<file path="config.mk">
export PLATFORM = asap7
export DESIGN_NAME = fifo_tx_arbiter
export DESIGN_NICKNAME = d
export VERILOG_FILES = /design/src/rtl/fifo_tx_arbiter.sv
export SDC_FILE = /design/constraint.sdc
export NUM_CORES = 1
export LEC_CHECK = 0
export BUFFER_PORTS_ARGS = -buffer_cell BUFx2_ASAP7_75t_R
export CELL_PAD_IN_SITES_DETAIL_PLACEMENT = 0
export CELL_PAD_IN_SITES_GLOBAL_PLACEMENT = 1
export CORE_ASPECT_RATIO = 1.2
export CORE_MARGIN = 1
export CORE_UTILIZATION = 46
export CORNER = TC
export CTS_CLUSTER_DIAMETER = 40
export DETAILED_ROUTE_END_ITERATION = 6
export PLACE_DENSITY_LB_ADDON = 0.1
export SLEW_MARGIN = 20
export SYNTH_ARGS = -nofsm -noshare
export SYNTH_HDL_FRONTEND = slang
export SYNTH_SLANG_ARGS = --single-unit
</file>
<file path="constraint.sdc">
# times in ps, capacitances in fF
create_clock -name clk -period 470 [get_ports clk]
set_input_delay 47 -clock clk [delete_from_list [all_inputs] [get_ports clk]]
set_output_delay 47 -clock clk [all_outputs]
set_load 2 [all_outputs]
</file>
<file path="src/rtl/fifo_tx_arbiter.sv">
// Round-robin arbiter draining two frame FIFOs into one registered output stream,
// truncating frames longer than MAX_FRAME_LEN and inserting an inter-frame gap.
module fifo_tx_arbiter #(
    parameter int unsigned DATA_WIDTH    = 8,
    parameter int unsigned IFG_CYCLES    = 12,
    parameter int unsigned MAX_FRAME_LEN = 1518
) (
    input  logic                  clk,
    input  logic                  reset,
    input  logic [DATA_WIDTH-1:0] fifo0_data_out,
    input  logic                  fifo0_last,
    input  logic                  fifo0_empty,
    output logic                  fifo0_read_en,
    input  logic [DATA_WIDTH-1:0] fifo1_data_out,
    input  logic                  fifo1_last,
    input  logic                  fifo1_empty,
    output logic                  fifo1_read_en,
    output logic [DATA_WIDTH-1:0] m_tdata,
    output logic                  m_tvalid,
    output logic                  m_tlast,
    input  logic                  m_tready,
    output logic [1:0]            grant,
    output logic                  frame_done,
    output logic                  err_oversize
);

    typedef enum logic [1:0] {StIdle, StXfer, StFlush, StGap} state_e;

    localparam logic [15:0] MaxLen   = 16'(MAX_FRAME_LEN);
    localparam logic [15:0] GapLast  = 16'(IFG_CYCLES - 1);
    localparam state_e      EndState = (IFG_CYCLES == 0) ? StIdle : StGap;

    state_e          r_state;
    logic            r_ptr;
    logic            r_last_popped;
    logic [15:0]     r_word_cnt;
    logic [15:0]     r_gap_cnt;

    logic                  w_empty;
    logic [DATA_WIDTH-1:0] w_head_data;
    logic                  w_head_last;
    logic                  w_accept;
    logic                  w_pop;
    logic                  w_trunc;
    logic                  w_flush_end;
    logic                  w_pick1;
    logic [15:0]           w_cnt_next;

    always_comb begin
        w_empty     = grant[1] ? fifo1_empty    : fifo0_empty;
        w_head_data = grant[1] ? fifo1_data_out : fifo0_data_out;
        w_head_last = grant[1] ? fifo1_last     : fifo0_last;
        w_accept    = m_tvalid & m_tready;
        // FLUSH discards, so it pops regardless of the output slot.
        w_pop = !r_last_popped && !w_empty &&
                (((r_state == StXfer) && (!m_tvalid || m_tready)) || (r_state == StFlush));
        w_cnt_next    = r_word_cnt + 16'd1;
        w_trunc       = w_pop && (r_state == StXfer) && !w_head_last && (w_cnt_next == MaxLen);
        w_flush_end   = (r_last_popped || (w_pop && w_head_last)) && (!m_tvalid || w_accept);
        w_pick1       = r_ptr ? !fifo1_empty : fifo0_empty;
        fifo0_read_en = w_pop & grant[0];
        fifo1_read_en = w_pop & grant[1];
    end

    always_ff @(posedge clk) begin
        if (reset) begin
            r_state       <= StIdle;
            r_ptr         <= 1'b0;
            r_last_popped <= 1'b0;
            r_word_cnt    <= '0;
            r_gap_cnt     <= '0;
            grant         <= 2'b00;
            m_tdata       <= '0;
            m_tvalid      <= 1'b0;
            m_tlast       <= 1'b0;
            frame_done    <= 1'b0;
            err_oversize  <= 1'b0;
        end else begin
            frame_done   <= w_accept & m_tlast;
            err_oversize <= 1'b0;

            if (w_pop && (r_state == StXfer)) begin
                m_tdata  <= w_head_data;
                m_tlast  <= w_head_last | w_trunc;
                m_tvalid <= 1'b1;
            end else if (w_accept) begin
                m_tvalid <= 1'b0;
            end

            if (w_pop) begin
                r_word_cnt <= w_cnt_next;
                if (w_head_last) begin
                    r_last_popped <= 1'b1;
                end
            end

            case (r_state)
                StIdle: begin
                    if (!fifo0_empty || !fifo1_empty) begin
                        grant         <= w_pick1 ? 2'b10 : 2'b01;
                        r_word_cnt    <= '0;
                        r_last_popped <= 1'b0;
                        r_state       <= StXfer;
                    end
                end
                StXfer: begin
                    if (w_trunc) begin
                        err_oversize <= 1'b1;
                        r_state      <= StFlush;
                    end else if (w_accept && m_tlast) begin
                        grant     <= 2'b00;
                        r_ptr     <= ~grant[1];
                        r_gap_cnt <= '0;
                        r_state   <= EndState;
                    end
                end
                StFlush: begin
                    if (w_flush_end) begin
                        grant     <= 2'b00;
                        r_ptr     <= ~grant[1];
                        r_gap_cnt <= '0;
                        r_state   <= EndState;
                    end
                end
                StGap: begin
                    if (r_gap_cnt == GapLast) begin
                        r_state <= StIdle;
                    end else begin
                        r_gap_cnt <= r_gap_cnt + 16'd1;
                    end
                end
                default: r_state <= StIdle;
            endcase
        end
    end

endmodule

</file>
# [Word level (Yosys, flattened, before mapping)]
# Index checks and enable logic that the tools add are counted.
[classes] addsub=2 n_eq_ne=12 mux=35 n_bitwise=7 reduce_logical=30
[ops] cell="$mux W16" n=7
[ops] cell="$pmux W16 S3" n=1
[ops] cell="$add A16 B1 Y16 const B" n=2
[ops] cell="$mux W2" n=10
[ops] cell="$eq A16 B11 Y1 const B" n=1
[ops] cell="$eq A16 B4 Y1 const B" n=1
[ops] cell="$mux W1" n=13
[ops] cell="$ne A2 B2 Y1 const B" n=5
[ops] cell="$reduce_and A5 Y1" n=2
[ops] cell="$logic_and A1 B1 Y1" n=9
[ops] cell="$mux W8" n=1
[ops] cell="$pmux W2 S4" n=1
[ops] cell="$reduce_and A4 Y1" n=2
[ops] cell="$logic_not A1 Y1" n=6
[ops] cell="$pmux W2 S3" n=1
[ops] cell="$reduce_bool A3 Y1" n=2
[ops] cell="$logic_or A1 B1 Y1" n=5
[ops] cell="$and A1 B1 Y1" n=4
[ops] cell="$eq A2 B2 Y1 const B" n=2
[ops] cell="$reduce_bool A2 Y1" n=2
[ops] cell="$ne A3 B2 Y1 const B" n=1
[ops] cell="$eq A2 B1 Y1 const B" n=1
[ops] cell="$logic_not A2 Y1" n=1
[ops] cell="$ne A2 B1 Y1 const B" n=1
[ops] cell="other kinds (4)" n=5
[word_totals] reg_bits=50 output_inout_bits=16

# [Logic depth before layout (Yosys ltp)]
# Gate-level depths: netlist of run 1.
[logic_depth] word_depth=10 depth_mapped=9 depth_no_buf=7

# [Worst setup path before layout of run 1]
# OpenSTA, ideal clock, no wires.
[synth_timing] kind="reg2reg" from="register r_word_cnt[1]" to="register err_oversize" setup_ps=19.1 arrival_ps=363.4 path_slack_ps=87.5 stages_incl_launch_ff=9 path_cell_list="DFFHQNx1 OR5x1 OR3x1 OR3x1 XOR2x2 OR5x1 BUFx3 OR4x1 INVx1"
[synth_between] elab_chain_len=4
[synth_lines] item="start: declaration" line="36" rtl="logic [15:0] r_word_cnt;"
[synth_lines] item="start signal: assignment" line="91" rtl="r_word_cnt <= w_cnt_next;"
[synth_lines] item="$add A16 B1 Y16" line="57" rtl="w_cnt_next = r_word_cnt + 16'd1;"
[synth_lines] item="$eq A16 B11 Y1" line="58" rtl="w_trunc = w_pop && (r_state == StXfer) && !w_head_last && (w_cnt_next == MaxLen);"
[synth_lines] item="$logic_and A1 B1 Y1" line="58"
[synth_lines] item="$mux W1" line="107" rtl="if (w_trunc) begin"
[synth_lines] item="end signal: assignment" line="77" rtl="err_oversize <= 1'b0;"
[synth_lines] item="end signal: assignment" line="80" rtl="err_oversize <= 1'b0;"
[synth_lines] item="end signal: assignment" line="108" rtl="err_oversize <= 1'b1;"
[synth_lines] item="end: declaration" line="24" rtl="output logic err_oversize"
# Every way passes these cells.
# A chain may end at the register's enable or synchronous reset.

# [Worst setup path after layout of run 1]
# Same ends and word-level chain as after synthesis.

==> summary.txt, run 1 <==
Antenna Nets Post-Route = 0
dominant cell type by area after synthesis = DFFHQNx1
postcts setup bufs = 0
CTS tree = done
Post-Route Skew = 6.18 ps
first-pass iteration count of the detailed router = 3
TNS Setup = 0 ps
minimum clock period = 407 ps
# diodes = 0
Clock H-tree levels = 2
Syn Area/Cell = 0.119 um^2
final setup fails = 0
post-synthesis simple-gate area fraction = 35.9%
largest family of logic cells by synthesized area = simple AND/OR/NAND/NOR gates
CTS sink cnt = 50
Reg-to-Reg Start = r_word_cnt[1]
Logic pwr share = 52.0%
status = finished, final reports clean
most frequent cells in the layout = DFFHQNx1 (50), INVx1 (45), BUFx2 (45)
reg2reg path depth = 8
Leak = 43.2 nW
Syn. warnings = 1
Worst Hold Path EP = m_tvalid
Slew Limit Fails = 0
WS Path Type = register to register
Clk Latency, worst-skew pair = 57 ps
adder-cell share of the synthesized area = 0%
final hold vios = 0
port bufs = 38
Distinct cells, synth = 27
Root Buffer = BUFx2
Storage cell area = 14.6 um^2
largest net degree at the start of global routing = 39
GR Overflow Total = 0
synth top area cells = DFFHQNx1 (33%), NAND2x1 (5.5%), OR4x1 (5.5%), OAI21x1 (5.0%), OR2x2 (5.0%)
fillcell total = 508
net switching share of the total power = 39.3%
Power Density = 9610 nW/um^2
gr usage total = 7.48%
# hold bufs at CTS = 0
CTS buffer count = 5
Max VDD drop = 3.31 mV
clock transition at the registers of the reported paths = 44 ps
DIE HEIGHT = 12.7 um
Slew @ Worst Pin = 123 ps
CTS Buffer Depth = 2
Hold Crit Start = m_tready
internal power = 0.000285 W
xor and xnor fraction of the mapped netlist area = 4.72%
GPL Wtd Cong = 0.529
reg2reg setup slack = 63 ps
core area = 93.8 um^2
Hold Crit Class = input port to register
Max Cap Viol = 0
vias in the first global route = 3,123
RR Endpoint = err_oversize
DR WL/cell = 1.74 um
commonest non-fill, non-tap cell in the layout = DFFHQNx1
Sequential Power Share = 36.6%
unrepaired setup endpoints after global routing = no
vias per cell = 6.62
Synth Instances = 372
Post-Syn Area = 44.1 um^2
Max FO, Critical Path = 21
WL final = 835 um
# DRC = 0
detailed router's first-iteration violation count = 82
pre-CTS WS = 67.2 ps
post-synthesis register bit count = 50
multi-input logic area = 25.9 um^2
min setup slack post-route = 63.1 ps
Highest Clock Rate = 2.46 GHz
Slew Limit Headroom = 61.5%
initial core utilization = 47.1%
Worst Hold Depth = 3
CTS resizes = 0
Crit path arrival time = 454 ps
area fraction in compound gates after synthesis = 18.1%
P_sw = 0.000184 W
Vias = 3,182
Tcrit/Tclk final = 86.6%
syn_nets = 395
Detail Placement HPWL = 597 um
first-pass GRT wire length = 1390 um
Seq/Total Area, Yosys = 33.0%
clock network fraction of design power = 11.4%
Area Growth Syn to Fin = 10.5%
die width = 10.9 um
row cnt = 39
NumNets Final = 426
Required @ worst endpoint = 517 ps
die area = 139 um^2
CP startpoint kind = register
post-synth top area share = 33.0%
IO Count = 39
Crit. End Element = register
fraction of layout cells with a size suffix above 1 = 32.5%
per-layer routing:
metal	vias up	wire (um)	track usage (%)
M1	1351	-	-
M2	1703	329	15.2
M3	106	438	16.7
M4	22	48	2.34
M5	0	19	1.89
M6	0	0	0
M7	-	0	0
worst max-delay path by stage:
stage,end,from,slack [ps],cells past startpoint
global route,err_oversize,r_word_cnt[1],50,8
global placement,err_oversize,r_word_cnt[1],71,8
finish,err_oversize,r_word_cnt[1],63,8
floorplan,err_oversize,r_word_cnt[1],87,8
detailed placement,err_oversize,r_word_cnt[1],67,8
CTS,err_oversize,r_word_cnt[1],65,8
registers in the layout, indices dropped and copies added, names as in the netlist:
| name | flops |
|---|---|
| m_tlast | 1 |
| r_ptr | 1 |
| err_oversize | 1 |
| m_tdata | 8 |
| r_last_popped | 1 |
| r_word_cnt | 16 |
| r_state | 2 |
| grant | 2 |
| frame_done | 1 |
| r_gap_cnt | 16 |
| m_tvalid | 1 |
logic make-up (layout without fill, tap and decap cells):
family,Yosys count,after routing
xor+xnor,13,13
buf+inv,68,99
compound gates,71,71
flops,50,50
simple gates,170,170
worst max-delay path, cell delays in order, from the launching register on:
cell      delay (ps)
DFFHQNx1          74
OR5x1             64
OR3x1             47
OR3x1             41
XOR2x2            31
OR5x1             46
BUFx3             35
OR4x1             44
INVx1             10
cell usage after synthesis:
library cell,count
OA21x2,2
AOI21x1,3
OA211x2,17
DFFHQNx1,50
XNOR2x2,7
NOR3x1,1
AND5x1,3
OAI21x1,19
AND2x2,18
BUFx2,21
OR3x1,18
AO211x2,1
OR4x1,24
NOR2x1,13
NAND2x1,28
XOR2x2,6
INVx1,45
AO221x1,1
AO21x1,24
BUFx3,1
OR2x2,25
AND3x1,15
OR5x1,7
AND4x1,18
AOI211x1,3
AO31x2,1
INVx2,1
cell type report:
type | count | share of cell area, %
well taps | 78 | 4.66
inverters | 46 | 4.15
multi-input cells | 254 | 53.1
clock buffers | 7 | 1.05
repair buffers | 46 | 7.11
flip-flops and latches | 50 | 29.9
stage by stage:
| step | std cells | hold WS [ps] | cell area, um^2 | utilization, % | total power [W] |
|---|---|---|---|---|---|
| after global routing | 481 | 12.8 | 48.8 | 52.0 | 0.000488 |
| after floorplan | 372 | 62.7 | 44.1 | - | 0.000387 |
| final | 481 | 15.1 | 48.8 | 52.0 | 0.000469 |
| after detailed placement | 474 | 66.1 | 48.3 | 51.5 | 0.000422 |
| after global placement | 474 | 65.9 | 48.3 | 51.5 | 0.000422 |
| after CTS | 481 | 13.2 | 48.8 | 52.0 | 0.000472 |
power groups by stage:
stage	combinational (W)	sequential, W	clock, W
2_1_floorplan	0.000213	0.000174	0
3_3_place_gp	0.000244	0.000178	0
3_5_place_dp	0.000244	0.000178	0
4_1_cts	0.000245	0.000172	0.0000549
5_1_grt	0.000258	0.000173	0.0000576
6_report	0.000244	0.000172	0.0000534
(Power assumes the default switching activity.)
==> run 2: changes to the inputs <==
- CORE_UTILIZATION: 46 -> 45
==> summary.txt, run 2 (synthesized netlist as in run 1, its figures left out) <==
WP depth = 8 (unchanged)
Max Cap Viol = 0 (unchanged)
commonest non-fill, non-tap cell in the layout = DFFHQNx1 (unchanged)
NumNets Final = 425 (was 426)
CTS buffer count = 5 (unchanged)
die width = 11.0 um (was 10.9 um)
Area Growth Syn to Fin = 10.3% (was 10.5%)
GPL Wtd Cong = 0.535 (was 0.529)
status = finished, final reports clean (unchanged)
CTS resizes = 0 (unchanged)
detailed router's first-iteration violation count = 48 (was 82)
internal power = 0.000284 W (was 0.000285 W)
Crit. End Element = register (unchanged)
unrepaired setup endpoints after global routing = no (unchanged)
Max FO, Critical Path = 21 (unchanged)
# DRC = 0 (unchanged)
most frequent cells in the layout = DFFHQNx1 (50), INVx1 (45), BUFx2 (45) (unchanged)
CP Buf/Inv Count = 1 (was 2)
clock transition at the registers of the reported paths = 43 ps (was 44 ps)
final hold vios = 0 (unchanged)
Crit path arrival time = 466 ps (was 454 ps)
reg2reg path depth = 8 (unchanged)
TNS Setup = 0 ps (unchanged)
CTS Buffer Depth = 2 (unchanged)
fraction of layout cells with a size suffix above 1 = 32.3% (was 32.5%)
CTS sink cnt = 50 (unchanged)
Max stage delay on crit path = 74 ps (about the same)
RR Endpoint = r_state[0] (was err_oversize)
core area = 94.4 um^2 (was 93.8 um^2)
GR Overflow Total = 0 (unchanged)
slowest CP cell = DFFHQNx1 (unchanged)
Highest Clock Rate = 2.45 GHz (was 2.46 GHz)
M3 WL = 443 um (was 438 um)
fillcell total = 534 (was 508)
Clock H-tree levels = 2 (unchanged)
crit path to = r_state[0] (was err_oversize)
vias per cell = 6.81 (was 6.62)
Sequential Power Share = 36.7% (was 36.6%)
first-pass GRT wire length = 1370 um (was 1390 um)
Post-Route Skew = 5.44 ps (was 6.18 ps)
DIE HEIGHT = 12.8 um (was 12.7 um)
WL final = 838 um (was 835 um)
Slew @ Worst Pin = 162 ps (was 123 ps)
Antenna Nets Post-Route = 0 (unchanged)
Final Instance Count excl. Fillers = 480 (was 481)
first-pass iteration count of the detailed router = 2 (was 3)
largest net degree at the start of global routing = 40 (was 39)
postcts setup bufs = 0 (unchanged)
M2 wire length = 327 um (was 329 um)
Slew Limit Headroom = 49.5% (was 61.5%)
# hold bufs at CTS = 0 (unchanged)
Tcrit/Tclk final = 86.7% (was 86.6%)
CTS tree = done (unchanged)
gr usage total = 7.37% (was 7.48%)
M4 WL post-DR = 44 um (was 48 um)
net switching share of the total power = 39.1% (was 39.3%)
IO Count = 39 (unchanged)
final setup fails = 0 (unchanged)
Required @ worst endpoint = 528 ps (was 517 ps)
CP delay by family, top = simple AND/OR/NAND/NOR gates (unchanged)
Max VDD drop = 3.18 mV (was 3.31 mV)
# diodes = 0 (unchanged)
Placed Instances = 473 (was 474)
Leak = 43.1 nW (was 43.2 nW)
Slew Limit Fails = 0 (unchanged)
Hold Crit Class = input port to register (unchanged)
P_sw = 0.000183 W (was 0.000184 W)
WS Path Type = register to register (unchanged)
Logic pwr share = 51.9% (was 52.0%)
port bufs = 38 (unchanged)
Detail Placement HPWL = 597 um (unchanged)
initial core utilization = 46.8% (was 47.1%)
vias in the first global route = 3,107 (was 3,123)
worst setup path startpoint = r_word_cnt[1] (unchanged)
Reg-to-Reg Start = r_word_cnt[1] (unchanged)
min setup slack post-route = 62.5 ps (was 63.1 ps)
Power Density = 9590 nW/um^2 (was 9610 nW/um^2)
pre-CTS WS = 67.5 ps (was 67.2 ps)
CP startpoint kind = register (unchanged)
Largest regs = r_gap_cnt x16, r_word_cnt x16, m_tdata x8 (unchanged)
minimum clock period = 408 ps (was 407 ps)
reg2reg setup slack = 62 ps (was 63 ps)
Clk Latency, worst-skew pair = 58 ps (was 57 ps)
critical path cell sequence = OR5x1, OR3x1, OR3x1, XOR2x2, OR5x1, BUFx3, AO21x1, OA211x2 (was OR5x1, OR3x1, OR3x1, XOR2x2, OR5x1, BUFx3, OR4x1, INVx1)
Vias = 3,271 (was 3,182)
row cnt = 39 (unchanged)
DR WL/cell = 1.75 um (was 1.74 um)
clock network fraction of design power = 11.4% (about the same)
Root Buffer = BUFx2 (unchanged)
die area = 142 um^2 (was 139 um^2)
run 2: cell types whose count changed in the layout (fill, tap and decap cells not counted), sizes merged:
cell / delta
BUF: -1
run 2: worst register-to-register path, stage by stage (launching register included):
cell	delay, ps
DFFHQNx1	74
OR5x1	64
OR3x1	47
OR3x1	42
XOR2x2	31
OR5x1	46
BUFx3	34
AO21x1	38
OA211x2	32
run 2: worst min path at each step:
stage / start / endpoint / slack [ps] / depth (start not counted)
after floorplan: r_gap_cnt[6] / r_gap_cnt[6] / 63 / 1
after global placement: r_gap_cnt[6] / r_gap_cnt[6] / 66 / 1
after detailed placement: r_gap_cnt[6] / r_gap_cnt[6] / 66 / 1
after CTS: m_tready / m_tvalid / 14 / 3
after global routing: m_tready / m_tvalid / 13 / 3
final: m_tready / m_tvalid / 17 / 3
run 2: layout make-up:
cell class,count,area (um^2),area share [%]
multi-input cells,254,25.9,53.2
flip-flops and latches,50,14.6,29.9
repair buffers,45,3.38,6.95
well taps,78,2.27,4.67
inverters,46,2.03,4.16
clock buffers,7,0.510,1.05
run 2: per-stage QoR:
| step | cell area, um^2 | utilization, % | hold WS (ps) | power (W) |
|---|---|---|---|---|
| after floorplan | 44.1 | - | 62.7 | 0.000387 |
| after global placement | 48.2 | 51.1 | 65.6 | 0.000421 |
| after detailed placement | 48.2 | 51.1 | 65.8 | 0.000421 |
| after CTS | 48.7 | 51.6 | 13.5 | 0.000470 |
| after global routing | 48.7 | 51.6 | 13.0 | 0.000485 |
| final | 48.7 | 51.6 | 16.6 | 0.000467 |
run 2: power groups by stage:
stage | sequential [W] | combinational, W | clock, W
after floorplan | 0.000174 | 0.000213 | 0
after global placement | 0.000177 | 0.000243 | 0
after detailed placement | 0.000177 | 0.000243 | 0
after CTS | 0.000171 | 0.000244 | 0.0000550
after global routing | 0.000173 | 0.000255 | 0.0000579
final | 0.000171 | 0.000242 | 0.0000533
run 2: layer usage:
| metal | track usage, % | vias to the layer above | part of all wire (%) |
|---|---|---|---|
| M7 | 0 | - | 0 |
| M5 | 2.16 | 0 | 2.6 |
| M1 | - | 1349 | - |
| M4 | 2.26 | 24 | 5.3 |
| M6 | 0 | 0 | 0 |
| M2 | 15.3 | 1767 | 39 |
| M3 | 16.0 | 131 | 53 |
==> run 3: changes to the inputs <==
- CELL_PAD_IN_SITES_DETAIL_PLACEMENT: 0 -> unset
- CELL_PAD_IN_SITES_GLOBAL_PLACEMENT: 1 -> unset
- PLACE_DENSITY: unset -> 0.66
- PLACE_DENSITY_LB_ADDON: 0.1 -> unset
==> summary.txt, run 3 (synthesized netlist as in run 1, its figures left out) <==
reg2reg path depth = 8 (unchanged)
Detail Placement HPWL = 625 um (was 597 um)
# hold bufs at CTS = 0 (unchanged)
initial core utilization = 46.8% (unchanged)
IO Count = 39 (unchanged)
Root Buffer = BUFx2 (unchanged)
minimum clock period = 436 ps (was 408 ps)
Worst Hold Depth = 3 (unchanged)
Area Growth Syn to Fin = 11.1% (was 10.3%)
NumNets Final = 428 (was 425)
Max FO, Critical Path = 12 (was 21)
TNS Setup = 0 ps (unchanged)
min setup slack post-route = 34.1 ps (was 62.5 ps)
reg2reg setup slack = 34 ps (was 62 ps)
Slew Limit Headroom = 52.8% (was 49.5%)
Crit path arrival time = 481 ps (was 466 ps)
final hold vios = 0 (unchanged)
largest net degree at the start of global routing = 40 (unchanged)
slowest CP cell = OR5x1 (was DFFHQNx1)
CP delay by family, top = simple AND/OR/NAND/NOR gates (unchanged)
Tcrit/Tclk final = 92.7% (was 86.7%)
most frequent cells in the layout = DFFHQNx1 (50), INVx1 (45), BUFx2 (45) (unchanged)
Power Density = 9710 nW/um^2 (was 9590 nW/um^2)
Hold Crit Start = m_tready (unchanged)
detailed router's first-iteration violation count = 74 (was 48)
Post-Route Skew = 5.97 ps (was 5.44 ps)
RR Endpoint = r_gap_cnt[4] (was r_state[0])
vias per cell = 6.83 (was 6.81)
Hold Crit Class = input port to register (unchanged)
fraction of layout cells with a size suffix above 1 = 33.0% (was 32.3%)
Crit. End Element = register (unchanged)
Leak = 43.5 nW (was 43.1 nW)
first-pass iteration count of the detailed router = 4 (was 2)
Slew Limit Fails = 0 (unchanged)
Antenna Nets Post-Route = 0 (unchanged)
die area = 142 um^2 (unchanged)
DR WL/cell = 1.76 um (was 1.75 um)
WL final = 853 um (was 838 um)
CTS sink cnt = 50 (unchanged)
CTS resizes = 0 (unchanged)
postcts setup bufs = 0 (unchanged)
first-pass GRT wire length = 1390 um (was 1370 um)
row cnt = 39 (unchanged)
final setup fails = 0 (unchanged)
Max Cap Viol = 0 (unchanged)
Worst Hold Path EP = m_tvalid (unchanged)
Max VDD drop = 3.25 mV (was 3.18 mV)
CTS Buffer Depth = 2 (unchanged)
Clk Latency, worst-skew pair = 58 ps (about the same)
# diodes = 0 (unchanged)
CTS tree = done (unchanged)
Max stage delay on crit path = 80 ps (was 74 ps)
commonest non-fill, non-tap cell in the layout = DFFHQNx1 (unchanged)
GPL Wtd Cong = 0.540 (was 0.535)
# DRC = 0 (unchanged)
vias in the first global route = 3,165 (was 3,107)
Clock H-tree levels = 2 (unchanged)
CP startpoint kind = register (unchanged)
die width = 11.0 um (unchanged)
WS Path Type = register to register (unchanged)
gr usage total = 7.33% (was 7.37%)
clock transition at the registers of the reported paths = 45 ps (was 43 ps)
Largest regs = r_gap_cnt x16, r_word_cnt x16, m_tdata x8 (unchanged)
Tot Pwr = 0.000476 W (was 0.000467 W)
critical path cell sequence = OR5x1, OR3x1, OR3x1, XOR2x2, OR5x1, BUFx3, AND4x1, OAI21x1 (was OR5x1, OR3x1, OR3x1, XOR2x2, OR5x1, BUFx3, AO21x1, OA211x2)
status = finished, final reports clean (unchanged)
GR Overflow Total = 0 (unchanged)
Highest Clock Rate = 2.29 GHz (was 2.45 GHz)
DIE HEIGHT = 12.8 um (unchanged)
port bufs = 38 (unchanged)
CP Buf/Inv Count = 1 (unchanged)
Vias = 3,304 (was 3,271)
Reg-to-Reg Start = r_word_cnt[1] (unchanged)
Required @ worst endpoint = 515 ps (was 528 ps)
Slew @ Worst Pin = 151 ps (was 162 ps)
CTS buffer count = 5 (unchanged)
pre-CTS WS = 42.3 ps (was 67.5 ps)
core area = 94.4 um^2 (unchanged)
unrepaired setup endpoints after global routing = no (unchanged)
## run 3: changes by cell type in the layout (fill, tap and decap cells not counted), sizes merged
cell and delta:
BUF +3, INV +1
## run 3: worst register-to-register path, stage by stage, from the launching register on
cell and delay [ps]:
DFFHQNx1 75, OR5x1 64, OR3x1 47, OR3x1 42, XOR2x2 31, OR5x1 80
BUFx3 46, AND4x1 24, OAI21x1 13
## run 3: metal layers
layer  vias to the layer above  wire length [um]  global-route usage, %
M7                           -                 0                      0
M6                           0                 0                      0
M5                           0                30                   1.81
M4                          40                46                   1.78
M3                         136               464                   16.8
M2                        1772               313                   14.9
M1                        1356                 -                      -
## run 3: layout make-up
class	instances	area, um^2
Clock buffer	7	0.510
Clock inverter	1	0.0729
Fill cell	514	45.4
Inverter	46	2.03
Multi-Input combinational cell	254	25.9
Sequential cell	50	14.6
Tap cell	78	2.27
Timing Repair Buffer	48	3.65
## run 3: worst max path at each step
stage,endpoint,start,cells after the start
2_1_floorplan,err_oversize,r_word_cnt[1],8
3_3_place_gp,r_gap_cnt[10],r_word_cnt[1],8
3_5_place_dp,r_gap_cnt[9],r_word_cnt[1],8
4_1_cts,r_gap_cnt[9],r_word_cnt[1],8
5_1_grt,r_gap_cnt[4],r_word_cnt[1],8
6_report,r_gap_cnt[4],r_word_cnt[1],8
## run 3: where the power goes
part,switching (W),leakage [nW],internal [W]
clock network,0.0000401,0.554,0.0000160
registers,0.0000155,11.0,0.000157
logic,0.000132,31.9,0.000116
## run 3: per-stage QoR
stage               util, %  instance area [um^2]  hold WS [ps]  instances
floorplan                 -                  44.1          62.7        372
global placement       51.3                  48.4          65.6        476
detailed placement     51.3                  48.4          66.3        476
CTS                    51.9                  49.0          14.2        484
global route           51.9                  49.0          12.9        484
finish                 51.9                  49.0          15.8        484
